This run uses the IHP SG13G2 PDK with a modified .lib file. The gates' delay, capacitance and power values were changed, so the results differ from those of the original IHP SG13G2. The other PDK files (.lef, .gds, wire RC) are unchanged.

===== config.mk =====
export PLATFORM = ihp-sg13g2
export DESIGN_NAME = axi_burst_master
export DESIGN_NICKNAME = d
export VERILOG_FILES = /design/src/rtl/axi_pkg.sv /design/src/rtl/axi_beat_counter.sv /design/src/rtl/axi_burst_master.sv
export SDC_FILE = /design/constraint.sdc
export NUM_CORES = 1
export LEC_CHECK = 0
export ABC_CLOCK_PERIOD_IN_PS = 3200
export BUFFER_PORTS_ARGS = -buffer_cell sg13g2_buf_2
export CELL_PAD_IN_SITES_DETAIL_PLACEMENT = 0
export CELL_PAD_IN_SITES_GLOBAL_PLACEMENT = 2
export CORE_MARGIN = 20
export CORE_UTILIZATION = 23
export DETAILED_ROUTE_END_ITERATION = 8
export LIB_FILES = /design/modified/sg13g2_stdcell_typ_1p20V_25C.lib
export PLACE_DENSITY = 0.93
export SETUP_SLACK_MARGIN = 0.5
export SLEW_MARGIN = 25
export SYNTH_ARGS = -nofsm -noshare
export SYNTH_HDL_FRONTEND = slang
export SYNTH_SLANG_ARGS = --single-unit

===== constraint.sdc =====
create_clock -name clk -period 3.2 [get_ports clk]
set_input_delay 0.32 -clock clk [delete_from_list [all_inputs] [get_ports clk]]
set_output_delay 0.32 -clock clk [all_outputs]
set_load 0.05 [all_outputs]

===== src/rtl/axi_pkg.sv =====
// Shared AXI4 encodings and the burst-master state enum.
package axi_pkg;

    localparam logic [1:0] BURST_FIXED = 2'b00;
    localparam logic [1:0] BURST_INCR  = 2'b01;
    localparam logic [1:0] BURST_WRAP  = 2'b10;

    localparam logic [1:0] RESP_OKAY   = 2'b00;
    localparam logic [1:0] RESP_EXOKAY = 2'b01;
    localparam logic [1:0] RESP_SLVERR = 2'b10;
    localparam logic [1:0] RESP_DECERR = 2'b11;

    localparam logic [2:0] SIZE_4B = 3'b010;

    localparam int unsigned LEN_W = 8;

    typedef enum logic [2:0] {
        ST_IDLE,
        ST_AW,
        ST_W,
        ST_B,
        ST_AR,
        ST_R,
        ST_DONE
    } state_t;

endpackage


===== src/rtl/axi_beat_counter.sv =====
// Remaining-beat counter shared by the write and read data phases.
module axi_beat_counter
    import axi_pkg::*;
#(
    parameter int unsigned WIDTH = LEN_W
) (
    input  logic             clk,
    input  logic             rst,
    input  logic             load,
    input  logic [WIDTH-1:0] load_val,
    input  logic             dec,
    output logic             is_last
);

    logic [WIDTH-1:0] cnt;

    // Saturates at zero so a full 256-beat burst never wraps.
    always_ff @(posedge clk or posedge rst) begin
        if (rst) begin
            cnt <= '0;
        end else if (load) begin
            cnt <= load_val;
        end else if (dec && (cnt != '0)) begin
            cnt <= cnt - WIDTH'(1);
        end
    end

    assign is_last = (cnt == '0);

endmodule


===== src/rtl/axi_burst_master.sv =====
// Single-outstanding AXI4 INCR burst initiator with write/read data streams.
module axi_burst_master
    import axi_pkg::*;
#(
    parameter int unsigned DATA_WIDTH = 32,
    parameter int unsigned ADDR_WIDTH = 32,
    parameter logic [3:0]  AXI_ID     = 4'b0000
) (
    input  logic                      clk,
    input  logic                      rst,

    input  logic                      cmd_valid,
    output logic                      cmd_ready,
    input  logic                      cmd_write,
    input  logic [ADDR_WIDTH-1:0]     cmd_addr,
    input  logic [7:0]                cmd_len,

    input  logic [DATA_WIDTH-1:0]     wr_data,
    input  logic                      wr_valid,
    output logic                      wr_ready,

    output logic [DATA_WIDTH-1:0]     rd_data,
    output logic                      rd_valid,
    input  logic                      rd_ready,
    output logic                      rd_last,

    output logic                      done,
    output logic                      err,

    output logic [3:0]                m_axi_awid,
    output logic [ADDR_WIDTH-1:0]     m_axi_awaddr,
    output logic [7:0]                m_axi_awlen,
    output logic [2:0]                m_axi_awsize,
    output logic [1:0]                m_axi_awburst,
    output logic                      m_axi_awvalid,
    input  logic                      m_axi_awready,

    output logic [DATA_WIDTH-1:0]     m_axi_wdata,
    output logic [DATA_WIDTH/8-1:0]   m_axi_wstrb,
    output logic                      m_axi_wlast,
    output logic                      m_axi_wvalid,
    input  logic                      m_axi_wready,

    input  logic [3:0]                m_axi_bid,
    input  logic [1:0]                m_axi_bresp,
    input  logic                      m_axi_bvalid,
    output logic                      m_axi_bready,

    output logic [3:0]                m_axi_arid,
    output logic [ADDR_WIDTH-1:0]     m_axi_araddr,
    output logic [7:0]                m_axi_arlen,
    output logic [2:0]                m_axi_arsize,
    output logic [1:0]                m_axi_arburst,
    output logic                      m_axi_arvalid,
    input  logic                      m_axi_arready,

    input  logic [3:0]                m_axi_rid,
    input  logic [DATA_WIDTH-1:0]     m_axi_rdata,
    input  logic [1:0]                m_axi_rresp,
    input  logic                      m_axi_rlast,
    input  logic                      m_axi_rvalid,
    output logic                      m_axi_rready
);

    state_t                state, state_nxt;
    logic [ADDR_WIDTH-1:0] addr_q;
    logic [7:0]            len_q;
    logic                  cnt_load, cnt_dec, is_last;
    logic                  err_set, err_clr;

    // Response IDs are not checked: only one ID is ever in flight.
    logic                  id_unused;
    assign id_unused = ^{m_axi_bid, m_axi_rid};

    axi_beat_counter #(.WIDTH(LEN_W)) u_beat_counter (
        .clk      (clk),
        .rst      (rst),
        .load     (cnt_load),
        .load_val (cmd_len),
        .dec      (cnt_dec),
        .is_last  (is_last)
    );

    always_ff @(posedge clk or posedge rst) begin
        if (rst) begin
            state <= ST_IDLE;
        end else begin
            state <= state_nxt;
        end
    end

    // Burst address/length held for the whole address phase.
    always_ff @(posedge clk or posedge rst) begin
        if (rst) begin
            addr_q <= '0;
            len_q  <= '0;
        end else if (cnt_load) begin
            addr_q <= cmd_addr;
            len_q  <= cmd_len;
        end
    end

    always_ff @(posedge clk or posedge rst) begin
        if (rst) begin
            err <= 1'b0;
        end else if (err_clr) begin
            err <= 1'b0;
        end else if (err_set) begin
            err <= 1'b1;
        end
    end

    assign m_axi_awid    = AXI_ID;
    assign m_axi_awaddr  = addr_q;
    assign m_axi_awlen   = len_q;
    assign m_axi_awsize  = SIZE_4B;
    assign m_axi_awburst = BURST_INCR;
    assign m_axi_arid    = AXI_ID;
    assign m_axi_araddr  = addr_q;
    assign m_axi_arlen   = len_q;
    assign m_axi_arsize  = SIZE_4B;
    assign m_axi_arburst = BURST_INCR;

    // Handshake outputs decode from state so reset drops them immediately.
    always_comb begin
        state_nxt     = state;
        cmd_ready     = 1'b0;
        cnt_load      = 1'b0;
        cnt_dec       = 1'b0;
        err_set       = 1'b0;
        err_clr       = 1'b0;
        done          = 1'b0;
        m_axi_awvalid = 1'b0;
        m_axi_arvalid = 1'b0;
        m_axi_wvalid  = 1'b0;
        m_axi_wdata   = '0;
        m_axi_wstrb   = '0;
        m_axi_wlast   = 1'b0;
        wr_ready      = 1'b0;
        m_axi_bready  = 1'b0;
        m_axi_rready  = 1'b0;
        rd_valid      = 1'b0;
        rd_data       = '0;
        rd_last       = 1'b0;

        case (state)
            ST_IDLE: begin
                cmd_ready = 1'b1;
                if (cmd_valid) begin
                    cnt_load  = 1'b1;
                    err_clr   = 1'b1;
                    state_nxt = cmd_write ? ST_AW : ST_AR;
                end
            end
            ST_AW: begin
                m_axi_awvalid = 1'b1;
                if (m_axi_awready) begin
                    state_nxt = ST_W;
                end
            end
            ST_W: begin
                m_axi_wvalid = wr_valid;
                wr_ready     = m_axi_wready;
                m_axi_wdata  = wr_data;
                m_axi_wstrb  = '1;
                m_axi_wlast  = is_last;
                if (wr_valid && m_axi_wready) begin
                    if (is_last) begin
                        state_nxt = ST_B;
                    end else begin
                        cnt_dec = 1'b1;
                    end
                end
            end
            ST_B: begin
                m_axi_bready = 1'b1;
                if (m_axi_bvalid) begin
                    err_set   = (m_axi_bresp != RESP_OKAY);
                    state_nxt = ST_DONE;
                end
            end
            ST_AR: begin
                m_axi_arvalid = 1'b1;
                if (m_axi_arready) begin
                    state_nxt = ST_R;
                end
            end
            ST_R: begin
                m_axi_rready = rd_ready;
                rd_valid     = m_axi_rvalid;
                rd_data      = m_axi_rdata;
                rd_last      = is_last;
                // Beat count, not rlast, decides where the burst ends.
                if (m_axi_rvalid && rd_ready) begin
                    err_set = (m_axi_rresp != RESP_OKAY) || (m_axi_rlast != is_last);
                    if (is_last) begin
                        state_nxt = ST_DONE;
                    end else begin
                        cnt_dec = 1'b1;
                    end
                end
            end
            ST_DONE: begin
                done      = 1'b1;
                state_nxt = ST_IDLE;
            end
            default: begin
                state_nxt = ST_IDLE;
            end
        endcase
    end

endmodule


===== ihp-sg13g2_excerpts/config.mk =====
# Excerpt of ihp-sg13g2/config.mk
# A value set with ?= is a default, which the design's own settings replace.
export DONT_USE_CELLS += \
sg13g2_lgcp_1 \
sg13g2_sighold \
sg13g2_slgcp_1 \
sg13g2_dfrbp_2
export CORE_MARGIN ?= 17.5
export PLACE_DENSITY ?= 0.65
export MIN_ROUTING_LAYER    ?= Metal2
export MAX_ROUTING_LAYER    ?= Metal5

===== ihp-sg13g2_excerpts/tech.lef =====
# Excerpt of ihp-sg13g2/lef/sg13g2_tech.lef
LAYER Metal2
  TYPE ROUTING ;
  DIRECTION VERTICAL ;
  PITCH 0.48 ;
  WIDTH 0.20 ;
END Metal2
LAYER Metal3
  TYPE ROUTING ;
  DIRECTION HORIZONTAL ;
  PITCH 0.42 ;
  WIDTH 0.20 ;
END Metal3
LAYER Metal4
  TYPE ROUTING ;
  DIRECTION VERTICAL ;
  PITCH 0.48 ;
  WIDTH 0.20 ;
END Metal4
LAYER Metal5
  TYPE ROUTING ;
  DIRECTION HORIZONTAL ;
  PITCH 0.42 ;
  WIDTH 0.20 ;
END Metal5
# Excerpt of ihp-sg13g2/lef/sg13g2_stdcell.lef
SITE CoreSite
  CLASS CORE ;
  SIZE 0.48 BY 3.78 ;
END CoreSite

===== ihp-sg13g2_excerpts/setRC.tcl =====
# Excerpt of ihp-sg13g2/setRC.tcl
# kohm/um and pF/um, for estimates until the routed wires are extracted.
set_layer_rc -layer Metal2 -resistance 2.53519E-03 -capacitance 1.69121E-04
set_layer_rc -layer Metal3 -resistance 1.54329E-03 -capacitance 1.82832E-04
set_layer_rc -layer Metal4 -resistance 6.31424E-04 -capacitance 1.66454E-04
set_layer_rc -layer Metal5 -resistance 6.84051E-04 -capacitance 8.57431E-05
set_wire_rc -signal -resistance 2.07259E-03 -capacitance 1.73072E-04
set_wire_rc -clock -resistance 2.48603E-03 -capacitance 1.44812E-04

===== ihp-sg13g2_excerpts/modified/cells.lib =====
/* modified .lib (not the original values) */
/* Excerpt of the modified library that the flow read. It holds, for a selection of cell families,
   the type with the most total area after synthesis (run 1). Some cells of the worst setup path
   after layout (run 1) are included. Some of that path's arcs have their delay table, with only the
   index points near the path's slews and loads. The other tables are samples, cut to their first
   index points. Other cells, attributes and tables are omitted. */
/* /design/modified/sg13g2_stdcell_typ_1p20V_25C.lib (modified) */
library (sg13g2_stdcell_typ_1p20V_25C) {
  delay_model : table_lookup;
  capacitive_load_unit (1,pf);
  leakage_power_unit : "1pW";
  time_unit : "1ns";
  voltage_unit : "1V";
  nom_voltage : 1.2;
  power_lut_template (POWER_7x7ds1) {
    variable_1 : input_transition_time;
    variable_2 : total_output_net_capacitance;
  }
  lu_table_template (TIMING_DELAY_7x7ds1) {
    variable_1 : input_net_transition;
    variable_2 : total_output_net_capacitance;
  }
  power_lut_template (passive_POWER_7x1ds1) {
    variable_1 : input_transition_time;
  }
  cell (sg13g2_a21oi_1) {
    area : 9.072;
    cell_leakage_power : 154.544;
    pin (Y) {
      direction : "output";
      function : "!((A1*A2)+B1)";
      timing () {
        related_pin : "A1";
        timing_sense : negative_unate;
        timing_type : combinational;
        cell_rise (TIMING_DELAY_7x7ds1) {
          index_1 ("0.0186, 0.0966");
          index_2 ("0.001, 0.0234");
          values ( \
            "0.0619215, 0.235888", \
            "0.0958951, 0.278734" \
          );
        }
      }
    }
    pin (A1) {
      direction : "input";
      capacitance : 0.00298378;
      rise_capacitance : 0.00295606;
      fall_capacitance : 0.0030115;
    }
    pin (A2) {
      direction : "input";
      capacitance : 0.003019;
      rise_capacitance : 0.00306486;
      fall_capacitance : 0.00297313;
    }
    pin (B1) {
      direction : "input";
      capacitance : 0.00284951;
      rise_capacitance : 0.00291931;
      fall_capacitance : 0.00277971;
    }
  }
  cell (sg13g2_and2_1) {
    area : 9.072;
    cell_leakage_power : 211.919;
    pin (X) {
      direction : "output";
      function : "(A*B)";
      timing () {
        related_pin : "B";
        timing_sense : positive_unate;
        timing_type : combinational;
        cell_rise (TIMING_DELAY_7x7ds1) {
          index_1 ("0.0966, 0.174, 0.3294");
          index_2 ("0.001, 0.0234, 0.039");
          values ( \
            "0.140459, 0.236551, 0.296783", \
            "0.169547, 0.267292, 0.327602", \
            "0.211504, 0.312733, 0.372935" \
          );
        }
      }
      internal_power () {
        related_pin : "B";
        rise_power (POWER_7x7ds1) {
          index_1 ("0.0186, 0.0966, 0.174");
          index_2 ("0.001, 0.0234, 0.039");
          values ( \
            "0.00770789, 0.00810488, 0.0081072", \
            "0.00746471, 0.00782009, 0.00791511", \
            "0.00742041, 0.00771665, 0.00775094" \
          );
        }
      }
    }
    pin (A) {
      direction : "input";
      capacitance : 0.00325448;
      rise_capacitance : 0.00325679;
      fall_capacitance : 0.00325215;
    }
    pin (B) {
      direction : "input";
      capacitance : 0.00324623;
      rise_capacitance : 0.00331456;
      fall_capacitance : 0.00317791;
    }
  }
  cell (sg13g2_buf_1) {
    area : 7.2576;
    cell_leakage_power : 169.888;
    pin (X) {
      direction : "output";
      function : "A";
      timing () {
        related_pin : "A";
        timing_sense : positive_unate;
        timing_type : combinational;
        cell_rise (TIMING_DELAY_7x7ds1) {
          index_1 ("0.0186, 0.0966, 0.174");
          index_2 ("0.001, 0.0234, 0.039");
          values ( \
            "0.0780304, 0.181045, 0.249459", \
            "0.13027, 0.234288, 0.302814", \
            "0.162947, 0.268123, 0.336519" \
          );
        }
        cell_fall (TIMING_DELAY_7x7ds1) {
          index_1 ("0.0966, 0.174, 0.3294");
          index_2 ("0.0234, 0.039");
          values ( \
            "0.223154, 0.278023", \
            "0.256638, 0.31168", \
            "0.305505, 0.360397" \
          );
        }
      }
    }
    pin (A) {
      direction : "input";
      capacitance : 0.00226339;
      rise_capacitance : 0.00229273;
      fall_capacitance : 0.00223405;
    }
  }
  cell (sg13g2_buf_2) {
    area : 9.072;
    pin (X) {
      direction : "output";
      function : "A";
      timing () {
        related_pin : "A";
        timing_sense : positive_unate;
        timing_type : combinational;
        cell_rise (TIMING_DELAY_7x7ds1) {
          index_1 ("0.0186, 0.0966");
          index_2 ("0.0468, 0.078");
          values ( \
            "0.198137, 0.266848", \
            "0.258615, 0.327251" \
          );
        }
      }
    }
    pin (A) {
      direction : "input";
      capacitance : 0.00261926;
      rise_capacitance : 0.002663;
      fall_capacitance : 0.00257552;
    }
  }
  cell (sg13g2_dfrbpq_1) {
    area : 48.9888;
    cell_leakage_power : 622.83;
    pin (Q) {
      direction : "output";
      function : "IQ";
      timing () {
        related_pin : "CLK";
        timing_sense : non_unate;
        timing_type : rising_edge;
        cell_fall (TIMING_DELAY_7x7ds1) {
          index_1 ("0.0186, 0.0966");
          index_2 ("0.001, 0.0234");
          values ( \
            "0.269999, 0.365957", \
            "0.335815, 0.431993" \
          );
        }
      }
    }
    pin (CLK) {
      direction : "input";
      capacitance : 0.00274198;
      rise_capacitance : 0.00293966;
      fall_capacitance : 0.00251136;
      internal_power () {
        rise_power (passive_POWER_7x1ds1) {
          index_1 ("0.0186, 0.0966, 0.174");
          values ( \
            "0.00972118, 0.00938124, 0.00940447" \
          );
        }
      }
    }
    pin (D) {
      direction : "input";
      capacitance : 0.00140542;
      rise_capacitance : 0.00139543;
      fall_capacitance : 0.00141542;
    }
    pin (RESET_B) {
      direction : "input";
      capacitance : 0.00503579;
      rise_capacitance : 0.00504562;
      fall_capacitance : 0.0050276;
    }
    ff (IQ,IQN) {
      clear : "RESET_B'";
      clocked_on : "CLK";
      next_state : "D";
    }
  }
  cell (sg13g2_inv_1) {
    area : 5.4432;
    cell_leakage_power : 53.5527;
    pin (Y) {
      direction : "output";
      function : "!(A)";
      timing () {
        related_pin : "A";
        timing_sense : negative_unate;
        timing_type : combinational;
        cell_rise (TIMING_DELAY_7x7ds1) {
          index_1 ("0.0186, 0.0966");
          index_2 ("0.001, 0.0234, 0.039");
          values ( \
            "0.0261172, 0.107819, 0.162734", \
            "0.0505884, 0.161771, 0.218874" \
          );
        }
      }
    }
    pin (A) {
      direction : "input";
      capacitance : 0.0025807;
      rise_capacitance : 0.00262728;
      fall_capacitance : 0.00253414;
    }
  }
  cell (sg13g2_mux2_1) {
    area : 18.144;
    cell_leakage_power : 216.778;
    pin (X) {
      direction : "output";
      function : "(!S*A0)+(S*A1)";
      timing () {
        related_pin : "A0";
        timing_sense : positive_unate;
        timing_type : combinational;
        cell_rise (TIMING_DELAY_7x7ds1) {
          index_1 ("0.0186, 0.0966");
          index_2 ("0.001, 0.0234, 0.039");
          values ( \
            "0.0839835, 0.159055, 0.206242", \
            "0.121735, 0.19716, 0.24445" \
          );
        }
      }
      internal_power () {
        related_pin : "S";
        rise_power (POWER_7x7ds1) {
          index_1 ("0.0186, 0.0966");
          index_2 ("0.001, 0.0234, 0.039");
          values ( \
            "0.00635374, 0.00662016, 0.00663941", \
            "0.0062898, 0.00654271, 0.00658359" \
          );
        }
      }
    }
    pin (A0) {
      direction : "input";
      capacitance : 0.00364252;
      rise_capacitance : 0.00369814;
      fall_capacitance : 0.00358688;
    }
    pin (A1) {
      direction : "input";
      capacitance : 0.00377884;
      rise_capacitance : 0.00383424;
      fall_capacitance : 0.00372344;
    }
    pin (S) {
      direction : "input";
      capacitance : 0.00661591;
      rise_capacitance : 0.00667653;
      fall_capacitance : 0.00655528;
    }
  }
  cell (sg13g2_nand2_1) {
    area : 7.2576;
    cell_leakage_power : 83.683;
    pin (Y) {
      direction : "output";
      function : "!(A*B)";
      timing () {
        related_pin : "A";
        timing_sense : negative_unate;
        timing_type : combinational;
        cell_rise (TIMING_DELAY_7x7ds1) {
          index_1 ("0.0186, 0.0966");
          index_2 ("0.001, 0.0234");
          values ( \
            "0.0268072, 0.102495", \
            "0.0515726, 0.152825" \
          );
        }
      }
    }
    pin (A) {
      direction : "input";
      capacitance : 0.00274163;
      rise_capacitance : 0.00278126;
      fall_capacitance : 0.00270201;
    }
    pin (B) {
      direction : "input";
      capacitance : 0.00282921;
      rise_capacitance : 0.00294123;
      fall_capacitance : 0.00271719;
    }
  }
  cell (sg13g2_nor2_1) {
    area : 7.2576;
    cell_leakage_power : 66.3388;
    pin (Y) {
      direction : "output";
      function : "!(A+B)";
    }
    pin (A) {
      direction : "input";
      capacitance : 0.00325353;
      rise_capacitance : 0.00322303;
      fall_capacitance : 0.00328402;
    }
    pin (B) {
      direction : "input";
      capacitance : 0.00312339;
      rise_capacitance : 0.00320226;
      fall_capacitance : 0.00304451;
    }
  }
  cell (sg13g2_nor2_2) {
    area : 10.8864;
    pin (Y) {
      direction : "output";
      function : "!(A+B)";
      timing () {
        related_pin : "A";
        timing_sense : negative_unate;
        timing_type : combinational;
        cell_rise (TIMING_DELAY_7x7ds1) {
          index_1 ("0.0186, 0.0966, 0.174");
          index_2 ("0.001, 0.0234");
          values ( \
            "0.079971, 0.215592", \
            "0.127338, 0.277903", \
            "0.151419, 0.326282" \
          );
        }
      }
    }
    pin (A) {
      direction : "input";
      capacitance : 0.00620955;
      rise_capacitance : 0.00616063;
      fall_capacitance : 0.00625847;
    }
    pin (B) {
      direction : "input";
      capacitance : 0.00599662;
      rise_capacitance : 0.0061537;
      fall_capacitance : 0.00583954;
    }
  }
  cell (sg13g2_o21ai_1) {
    area : 9.072;
    cell_leakage_power : 130.439;
    pin (Y) {
      direction : "output";
      function : "!((A1+A2)*B1)";
      timing () {
        related_pin : "A1";
        timing_sense : negative_unate;
        timing_type : combinational;
        cell_rise (TIMING_DELAY_7x7ds1) {
          index_1 ("0.0186, 0.0966");
          index_2 ("0.001, 0.0234, 0.039");
          values ( \
            "0.110288, 0.368985, 0.546124", \
            "0.157325, 0.422453, 0.600059" \
          );
        }
      }
    }
    pin (A1) {
      direction : "input";
      capacitance : 0.00468645;
      rise_capacitance : 0.00481521;
      fall_capacitance : 0.0045577;
    }
    pin (A2) {
      direction : "input";
      capacitance : 0.00464343;
      rise_capacitance : 0.00490328;
      fall_capacitance : 0.00438359;
    }
    pin (B1) {
      direction : "input";
      capacitance : 0.00446139;
      rise_capacitance : 0.00458647;
      fall_capacitance : 0.0043363;
    }
  }
  cell (sg13g2_or2_2) {
    area : 10.8864;
    cell_leakage_power : 132.814;
    pin (X) {
      direction : "output";
      function : "(A+B)";
      timing () {
        related_pin : "A";
        timing_sense : positive_unate;
        timing_type : combinational;
        cell_rise (TIMING_DELAY_7x7ds1) {
          index_1 ("0.0186, 0.0966, 0.174");
          index_2 ("0.001, 0.0468, 0.078");
          values ( \
            "0.0712378, 0.14786, 0.19457", \
            "0.115691, 0.193135, 0.239827", \
            "0.146057, 0.225795, 0.272409" \
          );
        }
      }
    }
    pin (A) {
      direction : "input";
      capacitance : 0.0031438;
      rise_capacitance : 0.00312879;
      fall_capacitance : 0.00315881;
    }
    pin (B) {
      direction : "input";
      capacitance : 0.00292305;
      rise_capacitance : 0.00299012;
      fall_capacitance : 0.00285596;
    }
  }
  cell (sg13g2_tiehi) {
    area : 7.2576;
    cell_leakage_power : 76.0666;
    pin (L_HI) {
      direction : "output";
      function : "1";
    }
  }
  cell (sg13g2_xnor2_1) {
    area : 14.5152;
    cell_leakage_power : 183.081;
    pin (Y) {
      direction : "output";
      function : "!(A^B)";
      timing () {
        related_pin : "A";
        timing_sense : non_unate;
        timing_type : combinational;
        cell_rise (TIMING_DELAY_7x7ds1) {
          index_1 ("0.0186, 0.0966");
          index_2 ("0.001, 0.0234");
          values ( \
            "0.0620116, 0.212513", \
            "0.0934091, 0.249185" \
          );
        }
      }
    }
    pin (A) {
      direction : "input";
      capacitance : 0.00579044;
      rise_capacitance : 0.00582463;
      fall_capacitance : 0.00575626;
    }
    pin (B) {
      direction : "input";
      capacitance : 0.00524096;
      rise_capacitance : 0.0052629;
      fall_capacitance : 0.00521902;
    }
  }
}

The following results are with the modified .lib, not the original.
# Word level (Yosys, flattened, before mapping)
# Index checks and enable logic that the tools add are counted.
# Widths: inputs -> output; s select.
[word_totals]
regBits = 52
in_bits = 128
out_inout_bits = 178
elab_cells = 70
[op_classes]
n_addsub = 1
eq_ne = 15
muxes = 37
n_reduce_logical = 12
[ops]
columns = ["cell", "n"]
rows = [
  ["$mux 32", 2],
  ["$mux 3", 9],
  ["$mux 1", 20],
  ["$pmux 3 s6", 1],
  ["$mux 8", 2],
  ["$ne 2x2->1 const B", 8],
  ["$eq 3x3->1 const B", 3],
  ["$logic_not 8->1", 1],
  ["$reduce_and 8->1", 1],
  ["$reduce_bool 2->1", 4],
  ["$reduce_bool 8->1", 1],
  ["$sub 8x1->8 const B", 1],
  ["$eq 3x2->1 const B", 2],
  ["$mux 4", 1],
  ["$pmux 1 s2", 2],
  ["$eq 3x1->1 const B", 1],
  ["$logic_and 1x1->1", 3],
  ["$logic_not 3->1", 1],
  ["$logic_or 1x1->1", 1],
  ["$ne 1x1->1", 1],
]

# Logic depth before layout (Yosys ltp)
# Gate-level depths: netlist (run 1).
[logic_depth]
depth_word = 7
mapped_depth = 7

# Hierarchy
# Synthesis (run 1) repeated with hierarchy kept, for this count alone.
[hier_totals]
cells_unflattened = 335
hier_area_um2 = 5671.5
[by_module_without_submodules]
columns = ["module", "n_inst", "cells_each", "area_each_um2", "seq_area_each_um2"]
rows = [
  ["axi_burst_master", 1, 278, 4829.9, 2155.5],
  ["axi_beat_counter", 1, 57, 841.7, 391.9],
]

# Worst setup path before layout (run 1)
# Ideal clock, no wire load.
[synth_path]
path_type = "register to register"
from = "reg state[2]"
to = "reg addr_q[10], in the netlist m_axi_araddr[10]"
setup_time_ps = 218
t_arrival_ps = 2511
required_time_ps = 2982
slack_ps = 470
stages_incl_launch_ff = 7
n_path_buf = 3
period_less_slack_ps = 2730
cell_sequence = "dfrbpq_1 > buf_8 > nor3_1 > nand2_1 > buf_4 > buf_8 > mux2_1"
[synth_via]
elab_chain_len = 2
[synth_rtl]
columns = ["element", "line_no", "source"]
rows = [
  ["start, declared", "axi_burst_master.sv:65", "state_t state, state_nxt;"],
  ["start signal, assigned", "axi_burst_master.sv:88", "state <= state_nxt;"],
  ["$logic_not 3->1", "axi_burst_master.sv:146", "case (state)"],
  ["$mux 1", "axi_burst_master.sv:146", ""],
  ["end signal, assigned", "axi_burst_master.sv:98", "addr_q <= cmd_addr;"],
  ["end, declared", "axi_burst_master.sv:66", "logic [ADDR_WIDTH-1:0] addr_q;"],
]
# Every way passes these cells.
# A chain may end at the register's enable or synchronous reset.

# Worst setup path after layout (run 1)
[layout_path]
from = "reg state[2]"
to = "out m_axi_wdata[10]"
[layout_via]
elab_chain_len = 2
[layout_rtl]
columns = ["element", "line_no", "source"]
rows = [
  ["$eq 3x2->1", "axi_burst_master.sv:146", ""],
  ["$mux 32", "axi_burst_master.sv:146", ""],
  ["end, declared", "axi_burst_master.sv:38", "output logic [DATA_WIDTH-1:0] m_axi_wdata,"],
]
# Every way passes these cells.

# Use of the excerpt's cells after synthesis (run 1)
[synth_cells_by_type]
columns = ["cell_type", "n", "area_um2"]
rows = [
  ["dfrbpq_1", 52, 2547.4],
  ["mux2_1", 42, 762.0],
  ["and2_1", 74, 671.3],
  ["buf_1", 70, 508.0],
  ["a21oi_1", 10, 90.7],
  ["o21ai_1", 9, 81.6],
  ["nor2_1", 10, 72.6],
  ["nand2_1", 7, 50.8],
  ["xnor2_1", 3, 43.5],
  ["or2_2", 3, 32.7],
  ["inv_1", 4, 21.8],
  ["nor2_2", 1, 10.9],
  ["tiehi", 1, 7.3],
  ["types not in the excerpt (16)", 39, 540.6],
  ["all cells", 325, 5441.3],
]

# Worst setup path after layout (run 1), arc by arc
# With extracted wires. A load is pins plus wire; the timer also models wire resistance, so a delay can differ from the table's value at that load.
[layout_launch]
path_type = "register to output"
launch_clk_at_ns = 0.2954
[layout_arcs]
columns = ["cell_type", "arc", "edge_in_out", "wire_delay_in_ns", "input_slew_ns", "fanout", "load_cap_pF", "arc_delay_ns", "t_out_ns"]
rows = [
  ["dfrbpq_1", "CLK to Q", "rise to fall", 0.0000, 0.0559, 5, 0.0212, 0.3880, 0.6834],
  ["buf_1", "A to X", "fall to fall", 0.0002, 0.1272, 5, 0.0290, 0.2560, 0.9396],
  ["nor2_2", "A to Y", "fall to rise", 0.0002, 0.1511, 2, 0.0096, 0.2084, 1.1482],
  ["and2_2", "A to X", "rise to rise", 0.0001, 0.1646, 4, 0.0201, 0.2412, 1.3894],
  ["buf_1", "A to X", "rise to rise", 0.0003, 0.0837, 4, 0.0190, 0.2048, 1.5946],
  ["buf_1", "A to X", "rise to rise", 0.0004, 0.1340, 4, 0.0164, 0.2178, 1.8127],
  ["and2_1", "B to X", "rise to rise", 0.0001, 0.1195, 1, 0.0046, 0.1647, 1.9775],
  ["buf_2", "A to X", "rise to rise", 0.0000, 0.0468, 1, 0.0560, 0.2395, 2.2170],
]
[layout_path_end]
t_arrival_ns = 2.2182
required_time_ns = 2.8800
slack_ns = 0.6618

The following results are with the modified .lib, not the original.
==> run metrics, run 1 <==
Final Hold Violating Endpoints 0; CP startpoint state[2]$_DFFE_PP0P_; crit path DAT between 2 and 2.5 ns; WP buf/inv 4; CTS tree done; Tcrit/Tclk final about 79%; multi-input logic area 2180 um2; Congestion Overflow GR 0; register area 2550 um2; Metal4 usage 0%; Post-route DRC 0; CP endpoint kind output port; Horiz. Die Dim 194 um; Via Count about 2800; vias per inst 4.71; Post-DP HPWL 15.9 mm; Metal2 GRT Util about 14%; core area 22600 um2; worst r2r src state[0]$_DFFE_PP0P_; Tmin final 2.54 ns; Min Hold Slack 0.284 ns; skew final 0.00781 ns; Fmax achieved about 0.4 GHz; Gate Count Post-Synth 325; worst-path fanout max 5; Tap Cells 0; cell taking the most area after synthesis dfrbpq_1; Fill cells 1485; Die Span Y 194 um; Initial Util roughly a quarter; Ports 306; hold path start cmd_addr[13]; grt Metal3 use about a tenth; Sum Neg Setup Slack 0 ns; critical path required time between 2 and 3 ns; first-pass GRT wire length 24.3 mm; final net count approximately 700; worst vdd ir 5600 uV; reg2reg path depth 7; row count 39; Yosys top cell area share 46.8%; Max-slew headroom between 80% and 90%; TritonCTS Buffers 9; pin count of the biggest net entering global routing 9; P per Cell Area 502 nW/um2; most used cell, CP buf_1; Slew Viols, Final 0; IO Port Bufs ~280; clk buf depth 2; TritonRoute pass-1 iters 4; hold crit path type input port to flop; Slew @ Worst Pin 0.412 ns; Synthesis Warnings 1; reg2reg setup slack ~0.77 ns; critical path's slowest cell dfrbpq_1; H-Tree Depth 3; Synth area leaders dfrbpq_1 47%, mux2_1 14%, and2_1 12%, buf_1 9.3%, buf_8 2.6%; CP peak stage delay a little under 0.4 ns; hold endpoint m_axi_araddr[13]$_DFFE_PP0P_; Max Cap Viol 0; Worst-Skew Late Latency approximately 0.30 ns; routed length per instance 30.5 um; wirelength, routed roughly 18 mm; crit start category flop; antenna-violating nets left 0; critical path's top delay family buffers and inverters; antenna cells 0; share of layout cells above drive strength 1 53.4%; flops & latches, synth 52; Root Buffer buf_8; DR iter-0 viols 98; Area Overhead vs Synth 47.1%; RR Endpoint u_beat_counter.cnt[1]$_DFFE_PP0P_; most used routing layer Metal2; max-fanout violation count 0; mapped cell area 5440 um2; commonest cells after routing, fill and taps aside 293 x buf_2, 73 x and2_1, 52 x dfrbpq_1, 42 x mux2_1, 28 x buf_1; Final GP Congestion 0.611; GRT Total Usage 5.90%; Synth cell types 29; post-synthesis sequential area ratio 46.8%; Min-Delay Path Depth 2; crit-path cells buf_1, nor2_2, and2_2, buf_1, buf_1, and2_1, buf_2; Crit Path Class flop to output port; Die Area 37600 um2; RSZ-0062 raised after global routing true; clock sinks 52; final setup fails 0; vias in the first global route approximately 3100; Post-Syn Area per Cell 16.7 um2; initial antenna violation count 0; most common cell after layout, fill and taps aside buf_2; P_leak 1280 nW; outcome finished clean; clk slew on worst S/H paths 0.06 ns
[synthesized netlist by cell type]
cell	count
a21o_1	2
a21oi_1	10
a221oi_1	1
a22oi_1	2
and2_1	74
and3_1	3
buf_1	70
buf_4	3
buf_8	6
dfrbpq_1	52
inv_1	4
mux2_1	42
nand2_1	7
nand2b_1	3
nand3_1	2
nor2_1	10
nor2_2	1
nor2b_1	4
nor2b_2	1
nor3_1	4
nor4_1	2
nor4_2	3
o21ai_1	9
or2_2	3
or3_2	1
or4_2	1
tiehi	1
tielo	1
xnor2_1	3
[flip-flops by register name (all words and copies together), names as in the netlist]
| signal | flops |
|---|---|
| m_axi_araddr | 32 |
| u_beat_counter.cnt | 8 |
| err | 1 |
| m_axi_arlen | 8 |
| state | 3 |
[metrics by stage]
step	total power (W)	instance area, um2	worst slack (ns)	std cells	util [%]
4_1_cts	0.00404	7950	0.559	593	35.1
2_1_floorplan	0.00307	5560	0.861	341	-
3_3_place_gp	0.00362	7660	0.634	574	33.8
6_report	0.00401	8000	0.662	595	35.3
3_5_place_dp	0.00364	7660	0.505	574	33.8
5_1_grt	0.00419	8000	0.470	595	35.3
[area by class of cell]
| cell class | count | share of cell area, % |
|---|---|---|
| clock buffer | 13 | 3.11 |
| inverter | 4 | 0.272 |
| multi-input combinational | 188 | 27.2 |
| sequential | 52 | 31.8 |
| tie | 18 | 1.63 |
| timing repair buffer | 320 | 36.0 |
[metal layers]
metal / vias up / wire [um] / share of wire, %
Metal1: 1558 / - / -
Metal2: 1234 / 9690 / 53
Metal3: 10 / 8430 / 46
Metal4: 0 / 46 / 0.25
Metal5: - / 0 / 0
[kinds of logic (layout without fill, tap and decap cells)]
group	count (synthesis)	count (layout)	synth area share [%]
AOI/OAI and AO/OA	24	24	4.30
xor gates and xnor gates	3	3	0.800
buffers and inverters	83	337	13.1
and+or+nand+nor	119	119	20.7
DFF	52	52	46.8
other	2	18	0.267
muxes	42	42	14.0
[how the worst max path moves through the flow]
| stage | slack [ns] | end | cells past startpoint |
|---|---|---|---|
| after global placement | 0.63 | u_beat_counter.cnt[5]$_DFFE_PP0P_ | 6 |
| after detailed placement | 0.51 | u_beat_counter.cnt[5]$_DFFE_PP0P_ | 6 |
| after floorplan | 0.86 | m_axi_wstrb[1] | 6 |
| after CTS | 0.56 | m_axi_wdata[27] | 7 |
| after global routing | 0.47 | m_axi_wdata[31] | 7 |
| final | 0.66 | m_axi_wdata[10] | 7 |
[power by group]
| group | internal [W] | total, W | switching, W |
|---|---|---|---|
| registers | 0.00116 | 0.00133 | 0.000172 |
| logic | 0.000654 | 0.00230 | 0.00165 |
| clock network | 0.000218 | 0.000379 | 0.000160 |
[repair_timing]
| item | CTS | global route |
|---|---|---|
| hold buffers | 0 | 0 |
| setup buffers | 6 | 2 |
| gates resized for setup | 2 | 7 |
| endpoints found under the setup margin | 27 | 46 |
| pin swaps | 3 | 1 |
(Power assumes the default switching activity.)
==> run 2: changes to the inputs <==
--- a/config.mk
+++ b/config.mk
@@ -5,15 +5,15 @@
 export SDC_FILE = /design/constraint.sdc
 export NUM_CORES = 1
 export LEC_CHECK = 0
-export ABC_CLOCK_PERIOD_IN_PS = 3200
+export ABC_CLOCK_PERIOD_IN_PS = 2350
 export BUFFER_PORTS_ARGS = -buffer_cell sg13g2_buf_2
 export CELL_PAD_IN_SITES_DETAIL_PLACEMENT = 0
 export CELL_PAD_IN_SITES_GLOBAL_PLACEMENT = 2
 export CORE_MARGIN = 20
-export CORE_UTILIZATION = 23
+export CORE_UTILIZATION = 22
 export DETAILED_ROUTE_END_ITERATION = 8
 export LIB_FILES = /design/modified/sg13g2_stdcell_typ_1p20V_25C.lib
-export PLACE_DENSITY = 0.93
+export PLACE_DENSITY = 0.9
 export SETUP_SLACK_MARGIN = 0.5
 export SLEW_MARGIN = 25
 export SYNTH_ARGS = -nofsm -noshare
==> constraint.sdc (replaced) <==
create_clock -name clk -period 2.35 [get_ports clk]
set_input_delay 0.235 -clock clk [delete_from_list [all_inputs] [get_ports clk]]
set_output_delay 0.235 -clock clk [all_outputs]
set_load 0.05 [all_outputs]
The following results are with the modified .lib, not the original.
==> run 2 against run 1 <==
Clock skew decreased by 0.0038 ns. Count of clock-buffer cells in the layout unchanged. Utilization increased by 8.3 points. First-iteration DRC count decreased by 13%. Register-to-register slack got worse by 0.51 ns. Via count increased by 12%. Die area increased by 3.6%. Combinational power increased by 77%. Power increased by 59%. Critical path depth unchanged. Critical path type unchanged.
==> run metrics, run 2 (synthesized netlist as in run 1, its figures left out) <==
RR Endpoint u_beat_counter.cnt[4]$_DFFE_PP0P_; hold crit path type input port to flop; vias per inst 4.85; row count 40; reg2reg path depth 8; Initial Util 22.9%; max-fanout violation count 0; Post-route DRC 0; Worst-Skew Late Latency 0.30 ns; worst vdd ir between 6000 and 7000 uV; antenna-violating nets left 0; initial antenna violation count 0; Area Overhead vs Synth 90.3%; Fmax achieved 0.478 GHz; final total power 0.00639 W; CTS Hold Bufs 0; P per Cell Area 618 nW/um2; Slew @ Worst Pin 0.393 ns; reg2reg setup slack 0.26 ns; share of layout cells above drive strength 1 60.6%; Crit Path Class flop to output port; critical path required time 2.12 ns; Tcrit/Tclk final 89.1%; hold path start cmd_addr[25]; worst r2r src state[2]$_DFFE_PP0P_; core area 23700 um2; Horiz. Die Dim between 150 and 200 um; clock sinks 52; vias in the first global route approximately 3400; number of flip-flops in the largest register 32; Tmin final 2.09 ns; DR iter-0 viols 85; wirelength, routed 20.2 mm; skew final 0.00399 ns; crit start category flop; routed length per instance 31.2 um; antenna cells 0; final setup fails 0; Die Span Y just under 200 um; clk slew on worst S/H paths approximately 0.05 ns; TritonCTS Buffers 9; P_leak 1290 nW; Min-Delay Path Depth 2; IO Port Bufs 279; H-Tree Depth 3; clk buf depth 2; worst-path fanout max 6; hold endpoint m_axi_araddr[25]$_DFFE_PP0P_; CP endpoint kind output port; GRT Total Usage under 10%; Final GP Congestion roughly 0.61; final net count around 780; crit path DAT 1.86 ns; Tap Cells 0; Finished Core Util 43.6%; first-pass GRT wire length 28.2 mm; Slew Viols, Final 0; commonest cells after routing, fill and taps aside 222 x buf_2, 98 x buf_8, 50 x buf_1, 46 x dfrbpq_1, 45 x and2_1; Final Hold Violating Endpoints 0; Fill cells 1397; Congestion Overflow GR 0; Post-DP HPWL 16.0 mm; outcome finished clean; Min Hold Slack 0.196 ns; Ports 306; Max Cap Viol 0; CTS tree done; Root Buffer buf_8; pin count of the biggest net entering global routing 9; Max-slew headroom roughly 84%; Via Count 3147; TritonRoute pass-1 iters 5; Sum Neg Setup Slack 0 ns; Die Area around 40000 um2; most common cell after layout, fill and taps aside buf_2; RSZ-0062 raised after global routing true
## run 2: how the worst max path moves through the flow
stage	from	end	slack, ns	depth (start not counted)
finish	state[0]$_DFFE_PP0P_	m_axi_wlast	0.26	7
global route	state[0]$_DFFE_PP0P_	m_axi_wlast	0.08	7
floorplan	state[0]$_DFFE_PP0P_	m_axi_araddr[10]$_DFFE_PP0P_	0.27	6
global placement	state[0]$_DFFE_PP0P_	u_beat_counter.cnt[2]$_DFFE_PP0P_	0.20	6
CTS	state[2]$_DFFE_PP0P_	rd_data[22]	0.23	6
detailed placement	state[2]$_DFFE_PP0P_	u_beat_counter.cnt[2]$_DFFE_PP0P_	0.14	5
## run 2: final cells by class
class / count / area [um2] / area share, %
multi-input combinational: 188 / 2260 / 21.8
inverter: 4 / 36.3 / 0.351
tie: 18 / 131 / 1.26
clock buffer: 13 / 249 / 2.40
timing repair buffer: 374 / 5120 / 49.4
sequential: 52 / 2560 / 24.7
## run 2: routing by layer
layer / wire, um / part of all wire [%] / global-route usage (%) / vias up
Metal5: 0 / 0 / 0 / -
Metal4: 204 / 1.0 / 0 / 0
Metal3: 8010 / 40 / 9.47 / 46
Metal2: 12000 / 59 / 17.8 / 1426
Metal1: - / - / - / 1675
## run 2: stage by stage
step                area [um2]  instances  setup slack (ns)
floorplan                 5670        341             0.270
global placement          7810        580             0.200
detailed placement        7810        580             0.138
CTS                       9840        628             0.229
global route             10400        649            0.0841
finish                   10400        649             0.257
## run 2: timing repair
action                     CTS  global route
setup buffers               35            21
pin swaps                   67            23
resized for setup          201            36
setup endpoints to repair  128           129
gates cloned                 0             0
## run 2: critical path, cell delays in order, from the launching register on
cell and delay [ns]:
dfrbpq_2 0.35, buf_1 0.13, nor2_2 0.15, and2_2 0.28, buf_8 0.20, buf_1 0.13, and2_2 0.17, buf_8 0.16
## run 2: where the power goes
group / switching, W / internal [W] / total [W]
Clock: 0.000214 / 0.000296 / 0.000511
Sequential: 0.000221 / 0.00159 / 0.00181
Combinational: 0.00245 / 0.00162 / 0.00407
==> run 3: changes to the inputs <==
--- a/config.mk
+++ b/config.mk
@@ -5,15 +5,16 @@
 export SDC_FILE = /design/constraint.sdc
 export NUM_CORES = 1
 export LEC_CHECK = 0
+export ABC_AREA = 1
 export ABC_CLOCK_PERIOD_IN_PS = 2350
 export BUFFER_PORTS_ARGS = -buffer_cell sg13g2_buf_2
 export CELL_PAD_IN_SITES_DETAIL_PLACEMENT = 0
 export CELL_PAD_IN_SITES_GLOBAL_PLACEMENT = 2
 export CORE_MARGIN = 20
-export CORE_UTILIZATION = 22
+export CORE_UTILIZATION = 21
 export DETAILED_ROUTE_END_ITERATION = 8
 export LIB_FILES = /design/modified/sg13g2_stdcell_typ_1p20V_25C.lib
-export PLACE_DENSITY = 0.9
+export PLACE_DENSITY_LB_ADDON = 0.1
 export SETUP_SLACK_MARGIN = 0.5
 export SLEW_MARGIN = 25
 export SYNTH_ARGS = -nofsm -noshare
The following results are with the modified .lib, not the original.
==> run 3 against run 2 <==
Count of clock-buffer cells in the layout unchanged. Sequential power about the same. Synthesized cell count increased by 39%. Critical path type is now flop to flop. Highest routed layer unchanged. Routed wire length increased by 6.0%. Sequential share of layout area shrank 0.75 points. Via count up 8.1%. Utilization down 4.0 points. Synthesized area grew 6.6%. Clock skew is essentially flat. Critical path depth grew 5.
==> run metrics, run 3 <==
TritonRoute pass-1 iters 4; CP endpoint kind flop; antenna-violating nets left 0; share of layout cells above drive strength 1 between 60% and 70%; simple-gate share of the synthesized area approximately 21%; critical path's slowest cell dfrbpq_2; PnR worst setup slack 0.443 ns; most common cell after layout, fill and taps aside buf_2; Max Cap Viol 0; final setup fails 0; flops & latches, synth 52; Final Hold Violating Endpoints 0; Synthesis Warnings 1; Ports between 300 and 400; RSZ-0062 raised after global routing true; critical path's top delay family simple AND/OR/NAND/NOR gates; crit-path cells inv_2, nand3_1, inv_2, nand4_1, inv_2, nand3_1, buf_2, nand3_1, nand2_2, buf_2, nand2_1, nand2_1; outcome finished clean; pre-CTS setup slack 0.182 ns; Commonest cells post-synth 132 x nand2_1, 100 x inv_1, 67 x buf_1; max-fanout violation count 0; Fill cells between 1500 and 2000; row count 43; P per Cell Area ~610 nW/um2; post-synthesis mux area share approximately a tenth; antenna cells 0; Tcrit/Tclk final between 80% and 90%; CTS tree done; Max-slew headroom 85.8%; post-synthesis sequential area ratio 43.9%; wirelength, routed 21.5 mm; GRT Total Usage 6.30%; P_leak 1490 nW; Sum Neg Setup Slack 0 ns; Die Area between 40000 and 50000 um2; Slew @ Worst Pin 0.355 ns; Synth area leaders dfrbpq_1 44%, nand2_1 17%, mux2_1 10%, inv_1 9.4%, buf_1 8.4%; clk slew on worst S/H paths about 0.050 ns; Die Span Y 206 um; mapped cell area 5800 um2; Horiz. Die Dim 206 um; cell with the most instances after synthesis nand2_1; Congestion Overflow GR 0; post-route cell area ~11000 um2; first-pass GRT wire length 29.1 mm; Tap Cells 0; Crit Path Class flop to flop; Compound-Gate Fraction of Synth Area under 10%; number of flip-flops in the largest register 32; Synth cell types 23; skew final 0.00419 ns; Final GP Congestion 0.591; clk buf depth 2; WP buf/inv 5; Via Count 3403; initial antenna violation count 0; placed instance area roughly 8000 um2; worst vdd ir about 6200 uV; worst-path fanout max 5; vias per inst 4.50; commonest register cell after synthesis dfrbpq_1; Post-Syn Area per Cell 12.8 um2; CP peak stage delay 0.34 ns; Gate Count Post-Synth around 450; TritonCTS Buffers 9; IO Port Bufs 279; final total power roughly 0.0065 W; largest family of logic cells by synthesized area simple AND/OR/NAND/NOR gates; Finished Core Util between 30% and 40%; core area around 27000 um2; Root Buffer buf_8; CTS Hold Bufs 0; commonest cells after routing, fill and taps aside 214 x buf_2, 90 x buf_8, 69 x inv_2, 67 x nand2_2, 66 x nand2_1; routed length per instance 28.4 um; cell taking the most area after synthesis dfrbpq_1; pin count of the biggest net entering global routing 9; Slew Viols, Final 0; Post-route DRC 0; Fmax achieved 0.524 GHz; vias in the first global route 3710; final net count 882; critical path required time approximately 2.5 ns; Tmin final 1.91 ns; Post-DP HPWL around 18 mm; Area Overhead vs Synth 84.0%; Yosys top cell area share 43.9%; DR iter-0 viols roughly 90; H-Tree Depth 3; Worst-Skew Late Latency just under 0.3 ns; clock sinks between 50 and 60; XOR/XNOR share of the synthesized area less than 1%; hold crit path type input port to flop; Initial Util 21.6%; crit path DAT roughly 2.0 ns; crit start category flop
==> run 3: cell types whose count changed after synthesis, sizes merged, moves of 4 or more <==
cell   change
nand2    +126
nor4       -5
and2      -71
nor3       -4
nor2      -11
nor2b      -4
inv      +104
buf        -6
nand3     +12
mux2      -10
a21oi      -8
o21ai     +12
==> run 3: power by group <==
| part | switching [W] | internal (W) |
|---|---|---|
| logic | 0.00267 | 0.00152 |
| registers | 0.000218 | 0.00159 |
| clock network | 0.000219 | 0.000297 |
| total | 0.00311 | 0.00341 |
==> run 3: worst paths after layout <==
check | slack (ns) | from | endpoint | depth (start not counted)
setup / recovery | 0.44 | u_beat_counter.cnt[0]$_DFFE_PP0P_ | u_beat_counter.cnt[0]$_DFFE_PP0P_ | 12
hold / removal | 0.20 | cmd_addr[13] | m_axi_araddr[13]$_DFFE_PP0P_ | 2
setup reg to reg | 0.44 | u_beat_counter.cnt[0]$_DFFE_PP0P_ | u_beat_counter.cnt[0]$_DFFE_PP0P_ | 12
hold reg to reg | 0.49 | u_beat_counter.cnt[6]$_DFFE_PP0P_ | u_beat_counter.cnt[6]$_DFFE_PP0P_ | 2
max in group asynchronous | 1.09 | rst | m_axi_araddr[14]$_DFFE_PP0P_ | 4
min in group asynchronous | 0.38 | rst | m_axi_araddr[8]$_DFFE_PP0P_ | 2
==> run 3: logic make-up (layout without fill, tap and decap cells) <==
kind of cell              after synthesis  count (layout)
muxes                                  32              32
buffers and inverters                 181             469
AOI/OAI and AO/OA                      25              25
xor gates and xnor gates                2               2
DFF                                    52              52
and+or+nand+nor                       158             158
other                                   2              18
==> run 3: cell type report <==
class	instances	area, um2	share of cell area [%]
flip-flops and latches	52	2560	24.0
repair buffers	348	4690	44.0
inverters	108	757	7.09
clock buffers	13	249	2.33
tie cells	18	131	1.22
multi-input cells	217	2290	21.4
==> run 3: what timing repair did <==
item                       4_1_cts  5_1_grt
resized for setup              193      162
setup endpoints to repair      120      121
hold endpoints to repair         0        0
pin swaps                        5        3
setup buffers                   23       12
==> run 3: metal layers <==
| layer | vias up | GRT usage [%] | routed length [um] |
|---|---|---|---|
| Metal3 | 17 | 10.4 | 9520 |
| Metal4 | 0 | 0 | 188 |
| Metal1 | 1896 | - | - |
| Metal2 | 1490 | 15.4 | 11700 |
| Metal5 | - | 0 | 0 |
==> run 3: metrics by stage <==
stage / hold WS, ns / std cells
after floorplan: 0.405 / 468
after global placement: 0.462 / 708
after detailed placement: 0.473 / 708
after CTS: 0.171 / 744
after global routing: 0.166 / 756
final: 0.198 / 756
